### src/rtl/boreal_sram_dma_engine_pkg.sv
// boreal_dma_pkg: shared definitions for the boreal SRAM tile DMA engine.
// Holds the FSM state encoding, transfer-direction constants and the
// default ack-starvation limit used when BOREAL_DMA_TIMEOUT_EN is defined.
package boreal_dma_pkg;

    localparam logic [1:0] ST_IDLE    = 2'd0;
    localparam logic [1:0] ST_MEM_REQ = 2'd1;
    localparam logic [1:0] ST_STREAM  = 2'd2;
    localparam logic [1:0] ST_DONE    = 2'd3;

    typedef enum logic [1:0] {
        S_IDLE    = ST_IDLE,
        S_MEM_REQ = ST_MEM_REQ,
        S_STREAM  = ST_STREAM,
        S_DONE    = ST_DONE
    } dma_state_e;

    localparam logic DIR_MEM2STR = 1'b0;
    localparam logic DIR_STR2MEM = 1'b1;

    localparam int DEFAULT_TIMEOUT_CYCLES = 256;

endpackage

### src/rtl/boreal_sram_dma_engine_if.sv
// Bus bundle between the DMA engine and its surroundings: the read-data
// stream (m_*), the write-data stream (s_*) and the SRAM tile DMA port.
// The master modport is the engine's view, slave is the environment's.
interface boreal_sram_dma_engine_if #(
    parameter int DEPTH_LOG = 10
);
    logic                 m_valid;
    logic                 m_ready;
    logic [31:0]          m_data;
    logic                 s_valid;
    logic                 s_ready;
    logic [31:0]          s_data;
    logic                 dma_sel;
    logic                 dma_wr;
    logic [DEPTH_LOG-1:0] dma_addr;
    logic [31:0]          dma_wdata;
    logic [31:0]          dma_rdata;
    logic                 dma_ack;

    modport master (
        output m_valid, m_data, s_ready,
        output dma_sel, dma_wr, dma_addr, dma_wdata,
        input  m_ready, s_valid, s_data, dma_rdata, dma_ack
    );

    modport slave (
        input  m_valid, m_data, s_ready,
        input  dma_sel, dma_wr, dma_addr, dma_wdata,
        output m_ready, s_valid, s_data, dma_rdata, dma_ack
    );
endinterface

### src/rtl/boreal_sram_dma_engine_addr_gen.sv
// boreal_dma_addr_gen: word address / remaining-count register pair.
// The address wraps from DEPTH-1 back to 0; last flags the final word.
module boreal_dma_addr_gen #(
    parameter int DEPTH     = 1024,
    parameter int DEPTH_LOG = 10
) (
    input  logic                 clk,
    input  logic                 rst_n,
    input  logic                 load,
    input  logic                 step,
    input  logic [DEPTH_LOG-1:0] base,
    input  logic [DEPTH_LOG:0]   len,
    output logic [DEPTH_LOG-1:0] cur_addr,
    output logic [DEPTH_LOG:0]   remaining,
    output logic                 last
);
    localparam logic [DEPTH_LOG-1:0] LAST_ADDR = DEPTH_LOG'(DEPTH - 1);
    localparam logic [DEPTH_LOG:0]   ONE_WORD  = (DEPTH_LOG + 1)'(1);

    // Load the transfer window at start, then advance one word per step
    always_ff @(posedge clk or negedge rst_n) begin
        if (!rst_n) begin
            cur_addr  <= '0;
            remaining <= '0;
        end else if (load) begin
            cur_addr  <= base;
            remaining <= len;
        end else if (step) begin
            cur_addr  <= (cur_addr == LAST_ADDR) ? '0 : cur_addr + 1'b1;
            remaining <= remaining - ONE_WORD;
        end
    end

    assign last = (remaining == ONE_WORD);

endmodule

### src/rtl/boreal_sram_dma_engine.sv
// boreal_sram_dma_engine: single-channel DMA between one SRAM tile's DMA
// port and a 32-bit valid/ready stream (MEM2STR reads, STR2MEM writes).
// Optional macro BOREAL_DMA_TIMEOUT_EN adds an ack-starvation timeout that
// sets the sticky err flag; without it err is 0 and requests wait forever.
module boreal_sram_dma_engine
    import boreal_dma_pkg::*;
#(
    parameter int DEPTH          = 1024,
    parameter int DEPTH_LOG      = 10,
    parameter int TIMEOUT_CYCLES = DEFAULT_TIMEOUT_CYCLES
) (
    input  logic                      clk,
    input  logic                      rst_n,
    input  logic                      start,
    input  logic                      dir,
    input  logic [DEPTH_LOG-1:0]      base_addr,
    input  logic [DEPTH_LOG:0]        len,
    input  logic                      abort,
    output logic                      busy,
    output logic                      done,
    output logic                      err,
    boreal_sram_dma_engine_if.master  bus
);
    dma_state_e           state_q, state_d;
    logic                 dir_q;
    logic                 req_q, req_d;
    logic                 abort_q;
    logic                 abort_eff;
    logic [31:0]          rbuf, wbuf;
    logic                 load, step, rbuf_en, wbuf_en, err_set;
    logic [DEPTH_LOG-1:0] cur_addr;
    logic [DEPTH_LOG:0]   remaining;
    logic                 last;

    boreal_dma_addr_gen #(
        .DEPTH     (DEPTH),
        .DEPTH_LOG (DEPTH_LOG)
    ) u_addr_gen (
        .clk       (clk),
        .rst_n     (rst_n),
        .load      (load),
        .step      (step),
        .base      (base_addr),
        .len       (len),
        .cur_addr  (cur_addr),
        .remaining (remaining),
        .last      (last)
    );

    // An abort pulse is remembered until the next word boundary is reached
    assign abort_eff = abort | abort_q;

`ifdef BOREAL_DMA_TIMEOUT_EN
    localparam int TW = $clog2(TIMEOUT_CYCLES) + 1;
    localparam logic [TW-1:0] TO_LAST = TW'(TIMEOUT_CYCLES - 1);
    logic [TW-1:0] to_cnt;
    logic          err_q;

    // Count request cycles without an ack; restarts on every ack or new word
    always_ff @(posedge clk or negedge rst_n) begin
        if (!rst_n) begin
            to_cnt <= '0;
        end else if (state_q != S_MEM_REQ || bus.dma_ack) begin
            to_cnt <= '0;
        end else begin
            to_cnt <= to_cnt + 1'b1;
        end
    end

    // Sticky timeout flag, cleared only by an accepted start
    always_ff @(posedge clk or negedge rst_n) begin
        if (!rst_n) begin
            err_q <= 1'b0;
        end else if (state_q == S_IDLE && start) begin
            err_q <= 1'b0;
        end else if (err_set) begin
            err_q <= 1'b1;
        end
    end

    assign err = err_q;
`else
    assign err = 1'b0;
`endif

    // Next-state and datapath enables; every transition sits on a word boundary
    always_comb begin
        state_d = state_q;
        req_d   = req_q;
        load    = 1'b0;
        step    = 1'b0;
        rbuf_en = 1'b0;
        wbuf_en = 1'b0;
        err_set = 1'b0;
        case (state_q)
            S_IDLE: begin
                if (start) begin
                    load = 1'b1;
                    if (len == '0) begin
                        state_d = S_DONE;
                    end else if (dir == DIR_MEM2STR) begin
                        state_d = S_MEM_REQ;
                        req_d   = 1'b1;
                    end else begin
                        state_d = S_STREAM;
                    end
                end
            end
            S_MEM_REQ: begin
                if (bus.dma_ack) begin
                    req_d = 1'b0;
                    if (dir_q == DIR_MEM2STR) begin
                        rbuf_en = 1'b1;
                        state_d = S_STREAM;
                    end else begin
                        step    = 1'b1;
                        state_d = (last || abort_eff) ? S_DONE : S_STREAM;
                    end
                end
`ifdef BOREAL_DMA_TIMEOUT_EN
                else if (to_cnt == TO_LAST) begin
                    req_d   = 1'b0;
                    err_set = 1'b1;
                    state_d = S_DONE;
                end
`endif
            end
            S_STREAM: begin
                if (dir_q == DIR_MEM2STR) begin
                    if (bus.m_ready) begin
                        step = 1'b1;
                        if (last || abort_eff) begin
                            state_d = S_DONE;
                        end else begin
                            state_d = S_MEM_REQ;
                            req_d   = 1'b1;
                        end
                    end
                end else if (bus.s_valid) begin
                    wbuf_en = 1'b1;
                    state_d = S_MEM_REQ;
                    req_d   = 1'b1;
                end else if (abort_eff) begin
                    state_d = S_DONE;
                end
            end
            S_DONE: begin
                state_d = S_IDLE;
            end
            default: begin
                state_d = S_IDLE;
                req_d   = 1'b0;
            end
        endcase
    end

    // State, request flag, captured direction and the data buffers
    always_ff @(posedge clk or negedge rst_n) begin
        if (!rst_n) begin
            state_q <= S_IDLE;
            req_q   <= 1'b0;
            dir_q   <= 1'b0;
            abort_q <= 1'b0;
            rbuf    <= '0;
            wbuf    <= '0;
        end else begin
            state_q <= state_d;
            req_q   <= req_d;
            if (load) dir_q <= dir;
            if (state_q == S_IDLE) abort_q <= 1'b0;
            else if (abort)        abort_q <= 1'b1;
            if (rbuf_en) rbuf <= bus.dma_rdata;
            if (wbuf_en) wbuf <= bus.s_data;
        end
    end

    // The ack cycle masks dma_sel so the tile never sees a second access
    assign bus.dma_sel   = (state_q == S_MEM_REQ) & req_q & ~bus.dma_ack;
    assign bus.dma_wr    = (state_q == S_MEM_REQ) & dir_q;
    assign bus.dma_addr  = cur_addr;
    assign bus.dma_wdata = wbuf;
    assign bus.m_valid   = (state_q == S_STREAM) & (dir_q == DIR_MEM2STR);
    assign bus.m_data    = rbuf;
    assign bus.s_ready   = (state_q == S_STREAM) & (dir_q == DIR_STR2MEM);
    assign busy          = (state_q == S_MEM_REQ) | (state_q == S_STREAM);
    assign done          = (state_q == S_DONE);

endmodule

### src/flat_wrapper.sv
// flat-port wrapper written by rule: the top's interface ports become plain ports
module boreal_sram_dma_engine_flat import boreal_dma_pkg::*;
#(
    parameter int DEPTH          = 1024,
    parameter int DEPTH_LOG      = 10,
    parameter int TIMEOUT_CYCLES = DEFAULT_TIMEOUT_CYCLES
)
  (clk, rst_n, start, dir, base_addr, len, abort, busy, done, err, bus_m_valid, bus_m_data, bus_s_ready, bus_dma_sel, bus_dma_wr, bus_dma_addr, bus_dma_wdata, bus_m_ready, bus_s_valid, bus_s_data, bus_dma_rdata, bus_dma_ack);
  boreal_sram_dma_engine_if #(.DEPTH_LOG(DEPTH_LOG)) bus_i ();
  input  logic clk;
  input  logic rst_n;
  input  logic start;
  input  logic dir;
  input  logic [DEPTH_LOG-1:0] base_addr;
  input  logic [DEPTH_LOG:0] len;
  input  logic abort;
  output logic busy;
  output logic done;
  output logic err;
  output wire logic [$bits(bus_i.m_valid)-1:0] bus_m_valid;
  output wire logic [$bits(bus_i.m_data)-1:0] bus_m_data;
  output wire logic [$bits(bus_i.s_ready)-1:0] bus_s_ready;
  output wire logic [$bits(bus_i.dma_sel)-1:0] bus_dma_sel;
  output wire logic [$bits(bus_i.dma_wr)-1:0] bus_dma_wr;
  output wire logic [$bits(bus_i.dma_addr)-1:0] bus_dma_addr;
  output wire logic [$bits(bus_i.dma_wdata)-1:0] bus_dma_wdata;
  input wire logic [$bits(bus_i.m_ready)-1:0] bus_m_ready;
  input wire logic [$bits(bus_i.s_valid)-1:0] bus_s_valid;
  input wire logic [$bits(bus_i.s_data)-1:0] bus_s_data;
  input wire logic [$bits(bus_i.dma_rdata)-1:0] bus_dma_rdata;
  input wire logic [$bits(bus_i.dma_ack)-1:0] bus_dma_ack;
  assign bus_m_valid = bus_i.m_valid;
  assign bus_m_data = bus_i.m_data;
  assign bus_s_ready = bus_i.s_ready;
  assign bus_dma_sel = bus_i.dma_sel;
  assign bus_dma_wr = bus_i.dma_wr;
  assign bus_dma_addr = bus_i.dma_addr;
  assign bus_dma_wdata = bus_i.dma_wdata;
  assign bus_i.m_ready = bus_m_ready;
  assign bus_i.s_valid = bus_s_valid;
  assign bus_i.s_data = bus_s_data;
  assign bus_i.dma_rdata = bus_dma_rdata;
  assign bus_i.dma_ack = bus_dma_ack;
  boreal_sram_dma_engine #(.DEPTH(DEPTH), .DEPTH_LOG(DEPTH_LOG), .TIMEOUT_CYCLES(TIMEOUT_CYCLES)) u_core (.clk(clk), .rst_n(rst_n), .start(start), .dir(dir), .base_addr(base_addr), .len(len), .abort(abort), .busy(busy), .done(done), .err(err), .bus(bus_i));
endmodule
### config.mk
export PLATFORM = asap7
export DESIGN_NAME = boreal_sram_dma_engine_flat
export DESIGN_NICKNAME = d
export VERILOG_FILES = /design/src/rtl/boreal_sram_dma_engine_pkg.sv /design/src/rtl/boreal_sram_dma_engine_if.sv /design/src/rtl/boreal_sram_dma_engine_addr_gen.sv /design/src/rtl/boreal_sram_dma_engine.sv /design/src/flat_wrapper.sv
export SDC_FILE = /design/constraint.sdc
export NUM_CORES = 1
export LEC_CHECK = 0
export CAP_MARGIN = 10
export CORE_UTILIZATION = 45
export CORNER = WC
export CTS_CLUSTER_DIAMETER = 5
export CTS_CLUSTER_SIZE = 28
export DETAILED_ROUTE_END_ITERATION = 7
export DONT_BUFFER_PORTS = 1
export PLACE_DENSITY = 0.67
export SETUP_SLACK_MARGIN = 10.0
export SLEW_MARGIN = 5
export SYNTH_ARGS = -nofsm -noshare
export SYNTH_HDL_FRONTEND = slang
export SYNTH_SLANG_ARGS = --single-unit
export TNS_END_PERCENT = 5
### constraint.sdc
# times in ps, capacitances in fF
create_clock -name clk -period 470 [get_ports clk]
set_clock_uncertainty 15 [all_clocks]
set_input_delay 23.5 -clock clk [delete_from_list [all_inputs] [get_ports clk]]
set_output_delay 23.5 -clock clk [all_outputs]
set_load 3 [all_outputs]
== Yosys cells after proc, flatten, opt, wreduce, memory -nomap -nowiden ==
Index checks and enable logic that the tools add are counted.
Word-level totals
  bits in registers: 90
  latch bits: 0
  bits in writable memories: 0
  memory bits (read-only): 0
  input port bits: 93
  output and inout bits: 81
  memories: 0
Operators by class
  $add $sub $neg: 2
  multipliers: 0
  divide/modulo/power cells: 0
  $lt $le $gt $ge: 0
  eq/ne operators: 13
  shift-type cells: 0
  multiplexer cells: 41
  bitwise operators: 9
  reductions and logical operators: 8
Operators with widths (number)
  10-bit 2-to-1 mux: 3
  1-bit 2-to-1 mux: 23
  11-bit 2-to-1 mux: 2
  2-bit 2-to-1 mux: 10
  11-bit by 1-bit equality test with 1-bit output (second input constant): 1
  11-bit zero test: 1
  11-bit by 1-bit subtractor with 11-bit output (second input constant): 1
  10-bit by 1-bit adder with 10-bit output (second input constant): 1
  10-bit equality test (second input constant): 1
  2-bit != test (second input constant): 4
  2-bit case mux with 4 select lines: 1
  8-bit AND reduction: 1
  3-bit by 2-bit != test with 1-bit output (second input constant): 2
  1-bit bitwise AND: 5
  2-bit equality test (second input constant): 2
  4-bit != test (second input constant): 1
  4-bit AND reduction: 1
  2-bit nonzero test: 2
  3-bit != test (second input constant): 1
  1-bit case mux with 3 select lines: 1
  3-bit nonzero test: 1
  2-bit by 1-bit equality test with 1-bit output (second input constant): 1
  2-bit zero test: 1
  1-bit inverter: 2
  3 further kinds: 4

== Logic depth before layout (Yosys ltp) ==
Gate-level depths: netlist (run 1).
  word-level depth: 6
  depth in mapped cells: 8
  gate-level depth less buffers: 5

== By module ==
A second synthesis (run 1) with hierarchy kept.
Unflattened totals
  cells, all modules: 465
  area, all modules: 65.843 µm²
Modules (own cells, without submodules)
  boreal_sram_dma_engine: instances 1, cells each 328, area each 46.846 µm², seq. area each 26.157 µm²
  boreal_dma_addr_gen: instances 1, cells each 137, area each 18.998 µm², seq. area each 7.961 µm²

== Least setup slack after synthesis (run 1) ==
Ideal clock, no wire load.
  path kind: reg-to-reg
  start: register u_core.u_addr_gen.cur_addr[1]
  end: register u_core.u_addr_gen.cur_addr[8]
  arrival: 413.7 ps
  slack: 30.7 ps
  cell stages (with the launch flop): 6
  cells stage by stage: DFFASRHQNx1 -> OR5x1 -> OR4x1 -> OR4x1 -> OA211x2 -> BUFx6f
Between the ends
  word-level cells in the longest chain between the ends: 4
  elaborated cells on any way between the ends: 5
Ends and longest elaborated chain
  start, declared: line boreal_sram_dma_engine_addr_gen.sv:13  | output logic [DEPTH_LOG-1:0] cur_addr,
  start signal, assigned: line boreal_sram_dma_engine_addr_gen.sv:26  | cur_addr <= base;
  start signal, assigned: line boreal_sram_dma_engine_addr_gen.sv:29  | cur_addr <= (cur_addr == LAST_ADDR) ? '0 : cur_addr + 1'b1;
  10-bit by 1-bit adder with 10-bit output / 10-bit equality test (equally long branches): line boreal_sram_dma_engine_addr_gen.sv:29
  10-bit 2-to-1 mux *: line boreal_sram_dma_engine_addr_gen.sv:29
  10-bit 2-to-1 mux *: line boreal_sram_dma_engine_addr_gen.sv:28  | end else if (step) begin
  10-bit 2-to-1 mux *: line boreal_sram_dma_engine_addr_gen.sv:25  | end else if (load) begin
Every way passes the cells marked *; elsewhere a longest branch is shown, timed or not. The select of a mux whose other input is x is not followed.
A chain may end at the register's enable or synchronous reset.

== Worst setup path in the final report (run 1) ==
  start: register u_core.u_addr_gen.cur_addr[3]
  end: register u_core.u_addr_gen.cur_addr[9]
Same word-level chain as after synthesis.

==> flow_summary_export.csv, run 1 <==
group,metric,value,unit
clock_tree,cts.clk_slew.worst_paths,43,ps
floorplan,fp.dieW,14.21,um
finish,fill_cells,603,
floorplan,io_pins,174,
hold_path,min_path_type,"in -> reg",
grt,grt_use_m2,0.2064,
outcome,status,"finished with violations",
sta,worst_slew_pin_slew,206.0,ps
setup_path,cp-start-kind,"flop",
grt,grt-ovfl-total,0,
routing,wl_m2,570,um
pwr,powerDensity,10360,mW/mm^2
setup_path,r2r_cells,5,
pwr,peakVddDrop,2.871,mV
clock_tree,cts_buffers,9,
sta,whs,-11.47,ps
synth,ys_seq_area_frac,0.5083,
sta,fmax,2212,MHz
setup_path,arrival,505,ps
routing,vias,6065,
synth,synthTopCellsByArea,"DFFASRHQNx1 51%, AO21x1 11%, NOR2x1 9.3%",
setup_path,critPathCaptureType,"flop",
routing,dr_wl_m4,230,um
finish,final_area,96.65,sq um
outcome,violations,"negative hold slack",
sta,period_needed,452.1,ps
sta,slew_headroom,0.3563,
finish,antennaDiodeCount,0,
setup_path,crit_type,"reg -> reg",
synth,yosys_warnings,1,
synth,synth.most_common_cell,"DFFASRHQNx1",
pwr,leakagePower,898.8,nW
grt,grt_pass1_vias,5044,
clock_tree,cts_max_path_buffers,2,
synth,ys_types,33,
grt,grt_use_m3,0.1817,
routing,routed_wl,1.826,mm
clock_tree,cts_tree,"done",
clock_tree,cts_sinks,90,
synth,synthTopCellsByCount,"90 x DFFASRHQNx1, 88 x INVx1, 87 x AO21x1, 71 x NOR2x1, 17 x BUFx2",
sta,finalMaxSlewViolations,0,
setup_path,worstPathRequired,523,ps
floorplan,die_h,14.21,um
finish,areaGrowthSynthToFinish,43.98,%
synth,ys_ff_latch,90,
floorplan,coreArea,144.3,sq um
grt,grt_usage,0.09363,
synth,ys_async_sr_fraction,1.000,
placed_design,post-dp-hpwl,1.055,mm
routing,drt_iter0_markers,105,
placed_design,placed_area,72.68,sq um
grt,gr-max-usage-layer,"M2",
setup_path,cp_max_fo,5,
finish,fin_nets,967,
placed_design,gp_routability_congestion,0.5954,
flow_run,drv_cap,0,
floorplan,rows,44,
synth,synth-main-ff-cell,"DFFASRHQNx1",
clock_tree,insertion_delay,95,ps
placed_design,numPortBuffers,0,
synth,synth.top_cell.area_share,0.5083,
synth,synthCells,484,
routing,wl_per_cell,1.888,um
synth,synth_area,67.13,sq um
clock_tree,htreeDepth,3,
sta,setup_tns,0,ps
floorplan,start_util,0.4650,
synth,synth_top_area_cell,"DFFASRHQNx1",
routing,drc,0,
grt,grt_max_degree,91,
sta,min_period_over_period,0.9620,
floorplan,fp.dieArea,202.0,sq um
grt,grt_pass1_wl,2.406,mm
routing,drtPass1Iterations,4,
sta,setup_viol,0,
clock_tree,cts_root_buffer,"BUFx4",
routing,postRouteAntennaNets,0,
grt,m4_usage,0.03288,
synth,syn_avg_cell_area,0.1387,sq um
finish,drive_gt1_frac,0.4243,
routing,viasPerCell,6.272,
sta,rsz0062_at_grt,"yes",
sta,hold_violations,50,
hold_path,hold_depth,4,
routing,routed-wl-m3,907,um
-- metal layers --
metal	up-vias	share of wire
M7	-	0
M6	0	0
M5	0	0.064
M4	114	0.13
M3	516	0.50
M2	3173	0.31
M1	2262	-
-- critical path, cell delays in order (launching register included) --
cell         delay (ps)
DFFASRHQNx1         115
OR5x1                98
OR4x1                84
OA211x2              61
AOI21x1              19
OA21x2               34
-- cell type report --
| type | count | area (sq um) | share of cell area |
|---|---|---|---|
| Tap cell | 88 | 2.566 | 0.02655 |
| Multi-Input combinational cell | 275 | 26.67 | 0.2759 |
| Tie cell | 91 | 3.980 | 0.04118 |
| Timing Repair Buffer | 319 | 23.75 | 0.2457 |
| Clock inverter | 5 | 0.4520 | 0.004676 |
| Inverter | 88 | 3.849 | 0.03983 |
| Sequential cell | 90 | 34.12 | 0.3530 |
| Clock buffer | 11 | 1.268 | 0.01312 |
-- kinds of logic (layout without fill, tap and decap cells) --
kind of cell,after synthesis,in the layout,synth area share
other,2,91,0.001303
AOI/OAI and AO/OA,143,144,0.2176
and+or+nand+nor,130,130,0.1751
xor gates and xnor gates,1,1,0.002389
buffers and inverters,118,423,0.09535
DFF,90,90,0.5083
-- state kept, by name, indices dropped and copies added, names as in the netlist --
register	cells
u_core.state_q	2
u_core.bus.m_data	32
u_core.abort_q	1
u_core.bus.dma_wdata	32
u_core.dir_q	1
u_core.u_addr_gen.remaining	11
u_core.u_addr_gen.cur_addr	10
u_core.req_q	1
-- placed cells by master, fill, tap and decap left out, drive strengths merged, types with 3 or more instances in the layout --
cell type and n:
AND2 13, AND3 15, AND4 4, AND5 3, AO21 87, AO22 6, AO32 4, AOI21 11
AOI22 6, BUF 330, DFFASRHQN 90, INV 93, NAND2 5, NOR2 71, OA21 14, OA211 3
OAI21 3, OAI22 6, OR2 4, OR3 5, OR4 7, TIEHI 90
-- power breakdown --
| group | total, mW | switching, mW | internal, mW |
|---|---|---|---|
| registers | 0.384 | 0.0747 | 0.309 |
| clock network | 0.105 | 0.0616 | 0.0429 |
| logic | 0.513 | 0.288 | 0.224 |
| total | 1.00 | 0.425 | 0.576 |
-- through the flow --
step,utilization,setup WS (ps),cells,power [mW],hold slack [ps]
floorplan,-,30.68,573,0.7859,-19.75
global placement,0.5035,18.00,650,0.8243,-17.39
detailed placement,0.5035,11.12,650,0.8315,-17.27
CTS,0.5860,15.23,802,0.9690,-66.20
global route,0.6696,3.777,967,1.038,-16.82
finish,0.6696,17.85,967,1.002,-11.47
-- worst paths after layout --
path                                                                start                                         end  slack (ps)
worst max-delay path            u_core.u_addr_gen.cur_addr[3]$_DFFE_PN0P_   u_core.u_addr_gen.cur_addr[9]$_DFFE_PN0P_          18
worst min-delay path                                       bus_s_data[17]        u_core.bus.dma_wdata[17]$_DFFE_PN0P_         -11
worst max register to register  u_core.u_addr_gen.cur_addr[3]$_DFFE_PN0P_   u_core.u_addr_gen.cur_addr[9]$_DFFE_PN0P_          18
worst min register to register  u_core.u_addr_gen.cur_addr[7]$_DFFE_PN0P_   u_core.u_addr_gen.cur_addr[7]$_DFFE_PN0P_          75
max in group asynchronous                                           rst_n  u_core.u_addr_gen.remaining[6]$_DFFE_PN0P_         342
min in group asynchronous                                           rst_n        u_core.bus.dma_wdata[19]$_DFFE_PN0P_          20
-- what timing repair did --
item                       in CTS  in global routing
setup endpoints to repair       1                 57
hold endpoints to repair      180                 81
setup buffers                   0                  3
gates cloned                    1                  0
hold buffers                  135                162
(Power assumes the default switching activity.)
==> run 2, diff against run 1 <==
==> constraint.sdc (replaced) <==
# times in ps, capacitances in fF
create_clock -name clk -period 470 [get_ports clk]
set_clock_uncertainty 15 [all_clocks]
set_input_delay 47 -clock clk [delete_from_list [all_inputs] [get_ports clk]]
set_output_delay 47 -clock clk [all_outputs]
set_load 3 [all_outputs]
==> run 2 against run 1 <==
  * The flow now finishes without violations
  * Critical path type unchanged
  * Wire length is 6.5% lower
  * Count of clock-buffer cells in the layout unchanged
  * Via count is 4.8% lower
  * Power increased by 4.8%
==> flow_summary_export.csv, run 2 (synthesis results as in run 1) <==
group,metric,value,unit
outcome,status,"finished clean",
sta,fmax,2204,MHz
hold_path,min_path_type,"in -> reg",
routing,drc,0,
clock_tree,cts_buffers,9,
sta,hold_violations,0,
sta,rsz0062_at_grt,"yes",
finish,fin_nets,925,
pwr,clkPwrFrac,0.099,
finish,fill_cells,638,
sta,setup_tns,0,ps
setup_path,r2r_setup_slack,16,ps
routing,wl_m2,545,um
placed_design,post-dp-hpwl,1.055,mm
finish,drive_gt1_frac,0.3978,
routing,wl_per_cell,1.846,um
sta,min_period_over_period,0.9655,
finish,fin_cells,925,
clock_tree,insertion_delay,95,ps
setup_path,cp-start-kind,"flop",
clock_tree,cts_max_path_buffers,2,
clock_tree,cts_sinks,90,
placed_design,numPortBuffers,0,
placed_design,dp.cells,650,
floorplan,die_h,14.21,um
routing,vias,5776,
routing,routed_wl,1.708,mm
routing,viasPerCell,6.244,
finish,final_common_cell,"BUFx2",
routing,routed-wl-m3,857,um
floorplan,coreArea,144.3,sq um
setup_path,arrival,506,ps
pwr,power.switching,433.2,uW
routing,postRouteAntennaNets,0,
pwr,p_total,1.050,mW
floorplan,fp.dieW,14.21,um
pwr,leakagePower,863.6,nW
routing,dr_wl_m4,204,um
sta,period_needed,453.8,ps
clock_tree,cts_root_buffer,"BUFx4",
pwr,p_sw_frac,0.4128,
clock_tree,cts_tree,"done",
routing,drtPass1Iterations,4,
setup_path,crit_type,"reg -> reg",
sta,worst_slew_pin_slew,228.8,ps
floorplan,fp.dieArea,202.0,sq um
pwr,p_int,615.4,uW
flow_run,drv_cap,0,
routing,top_layer,"M5",
grt,grt_max_degree,91,
grt,grt-ovfl-total,0,
grt,grt_usage,0.09176,
grt,grt_pass1_wl,2.360,mm
sta,setup_viol,0,
clock_tree,cts.clk_slew.worst_paths,40,ps
finish,final_cell_mix,"267 x BUFx2, 90 x DFFASRHQNx1, 90 x TIEHIx1, 87 x AO21x1, 86 x INVx1",
pwr,combinationalPowerShare,0.535,
setup_path,critPathCaptureType,"flop",
pwr,powerDensity,11210,mW/mm^2
setup_path,cp_max_fo,5,
finish,areaGrowthSynthToFinish,39.42,%
routing,drt_iter0_markers,198,
placed_design,gp_routability_congestion,0.5954,
setup_path,worstPathRequired,523,ps
floorplan,io_pins,174,
finish,antennaDiodeCount,0,
sta,finalMaxSlewViolations,0,
clock_tree,htreeDepth,3,
floorplan,rows,44,
sta,slew_headroom,0.2850,
pwr,peakVddDrop,2.963,mV
floorplan,start_util,0.4650,
pwr,seq_power_share,0.366,
grt,grt_pass1_vias,5052,
==> run 2: cell count changes in the layout (fill, tap and decap cells not counted), sizes merged <==
cell	change
BUF	-41
AO22	-1
==> run 2: worst paths after layout <==
kind	from	endpoint	depth (start not counted)
min	base_addr[2]	u_core.u_addr_gen.cur_addr[2]$_DFFE_PN0P_	5
max reg2reg	u_core.u_addr_gen.cur_addr[3]$_DFFE_PN0P_	u_core.u_addr_gen.cur_addr[9]$_DFFE_PN0P_	5
max in group asynchronous	rst_n	u_core.bus.m_data[21]$_DFFE_PN0P_	4
max	u_core.u_addr_gen.cur_addr[3]$_DFFE_PN0P_	u_core.u_addr_gen.cur_addr[9]$_DFFE_PN0P_	5
min reg2reg	u_core.u_addr_gen.remaining[6]$_DFFE_PN0P_	u_core.u_addr_gen.remaining[6]$_DFFE_PN0P_	1
min in group asynchronous	rst_n	u_core.bus.dma_wdata[19]$_DFFE_PN0P_	4
==> run 2: power by group through the flow <==
stage          registers [mW]  logic (mW)  clock network [mW]
4_1_cts                 0.381       0.535               0.107
3_3_place_gp            0.385       0.439                   0
3_5_place_dp            0.387       0.444                   0
5_1_grt                 0.390       0.587               0.112
6_report                0.384       0.561               0.104
2_1_floorplan           0.379       0.406                   0
==> run 2: cell type report <==
class | count | area (sq um) | area share
inverter | 88 | 3.878 | 0.04144
tap | 88 | 2.566 | 0.02742
timing repair buffer | 278 | 20.81 | 0.2223
tie | 91 | 3.980 | 0.04253
multi-input combinational | 274 | 26.52 | 0.2834
sequential | 90 | 34.12 | 0.3645
clock inverter | 5 | 0.4520 | 0.004829
clock buffer | 11 | 1.268 | 0.01355
==> run 2: routing by layer <==
| layer | vias up | GRT usage |
|---|---|---|
| M7 | - | 0 |
| M6 | 0 | 0 |
| M5 | 0 | 0.04413 |
| M4 | 111 | 0.03749 |
| M3 | 446 | 0.1748 |
| M2 | 3044 | 0.1970 |
| M1 | 2175 | - |
==> run 2: critical path, cell delays in order (launching register included) <==
cell         delay, ps
DFFASRHQNx1        116
OR5x1               98
OR4x1               84
OA211x2             61
AOI21x1             19
OA21x2              34
==> run 2: stage by stage <==
stage | hold WS, ps | instance area, sq um | utilization | worst slack, ps
CTS | -64.92 | 84.52 | 0.5856 | 11.78
floorplan | 3.752 | 71.02 | - | 30.68
global route | 2.620 | 93.59 | 0.6484 | 5.998
global placement | 6.106 | 72.68 | 0.5035 | 18.00
finish | 6.250 | 93.59 | 0.6484 | 16.22
detailed placement | 6.228 | 72.68 | 0.5035 | 11.12
==> run 2: repair_timing <==
action	4_1_cts	5_1_grt
setup buffers	2	0
pin swaps	0	1
hold buffers	134	123
setup endpoints to repair	2	34
hold endpoints to repair	180	93
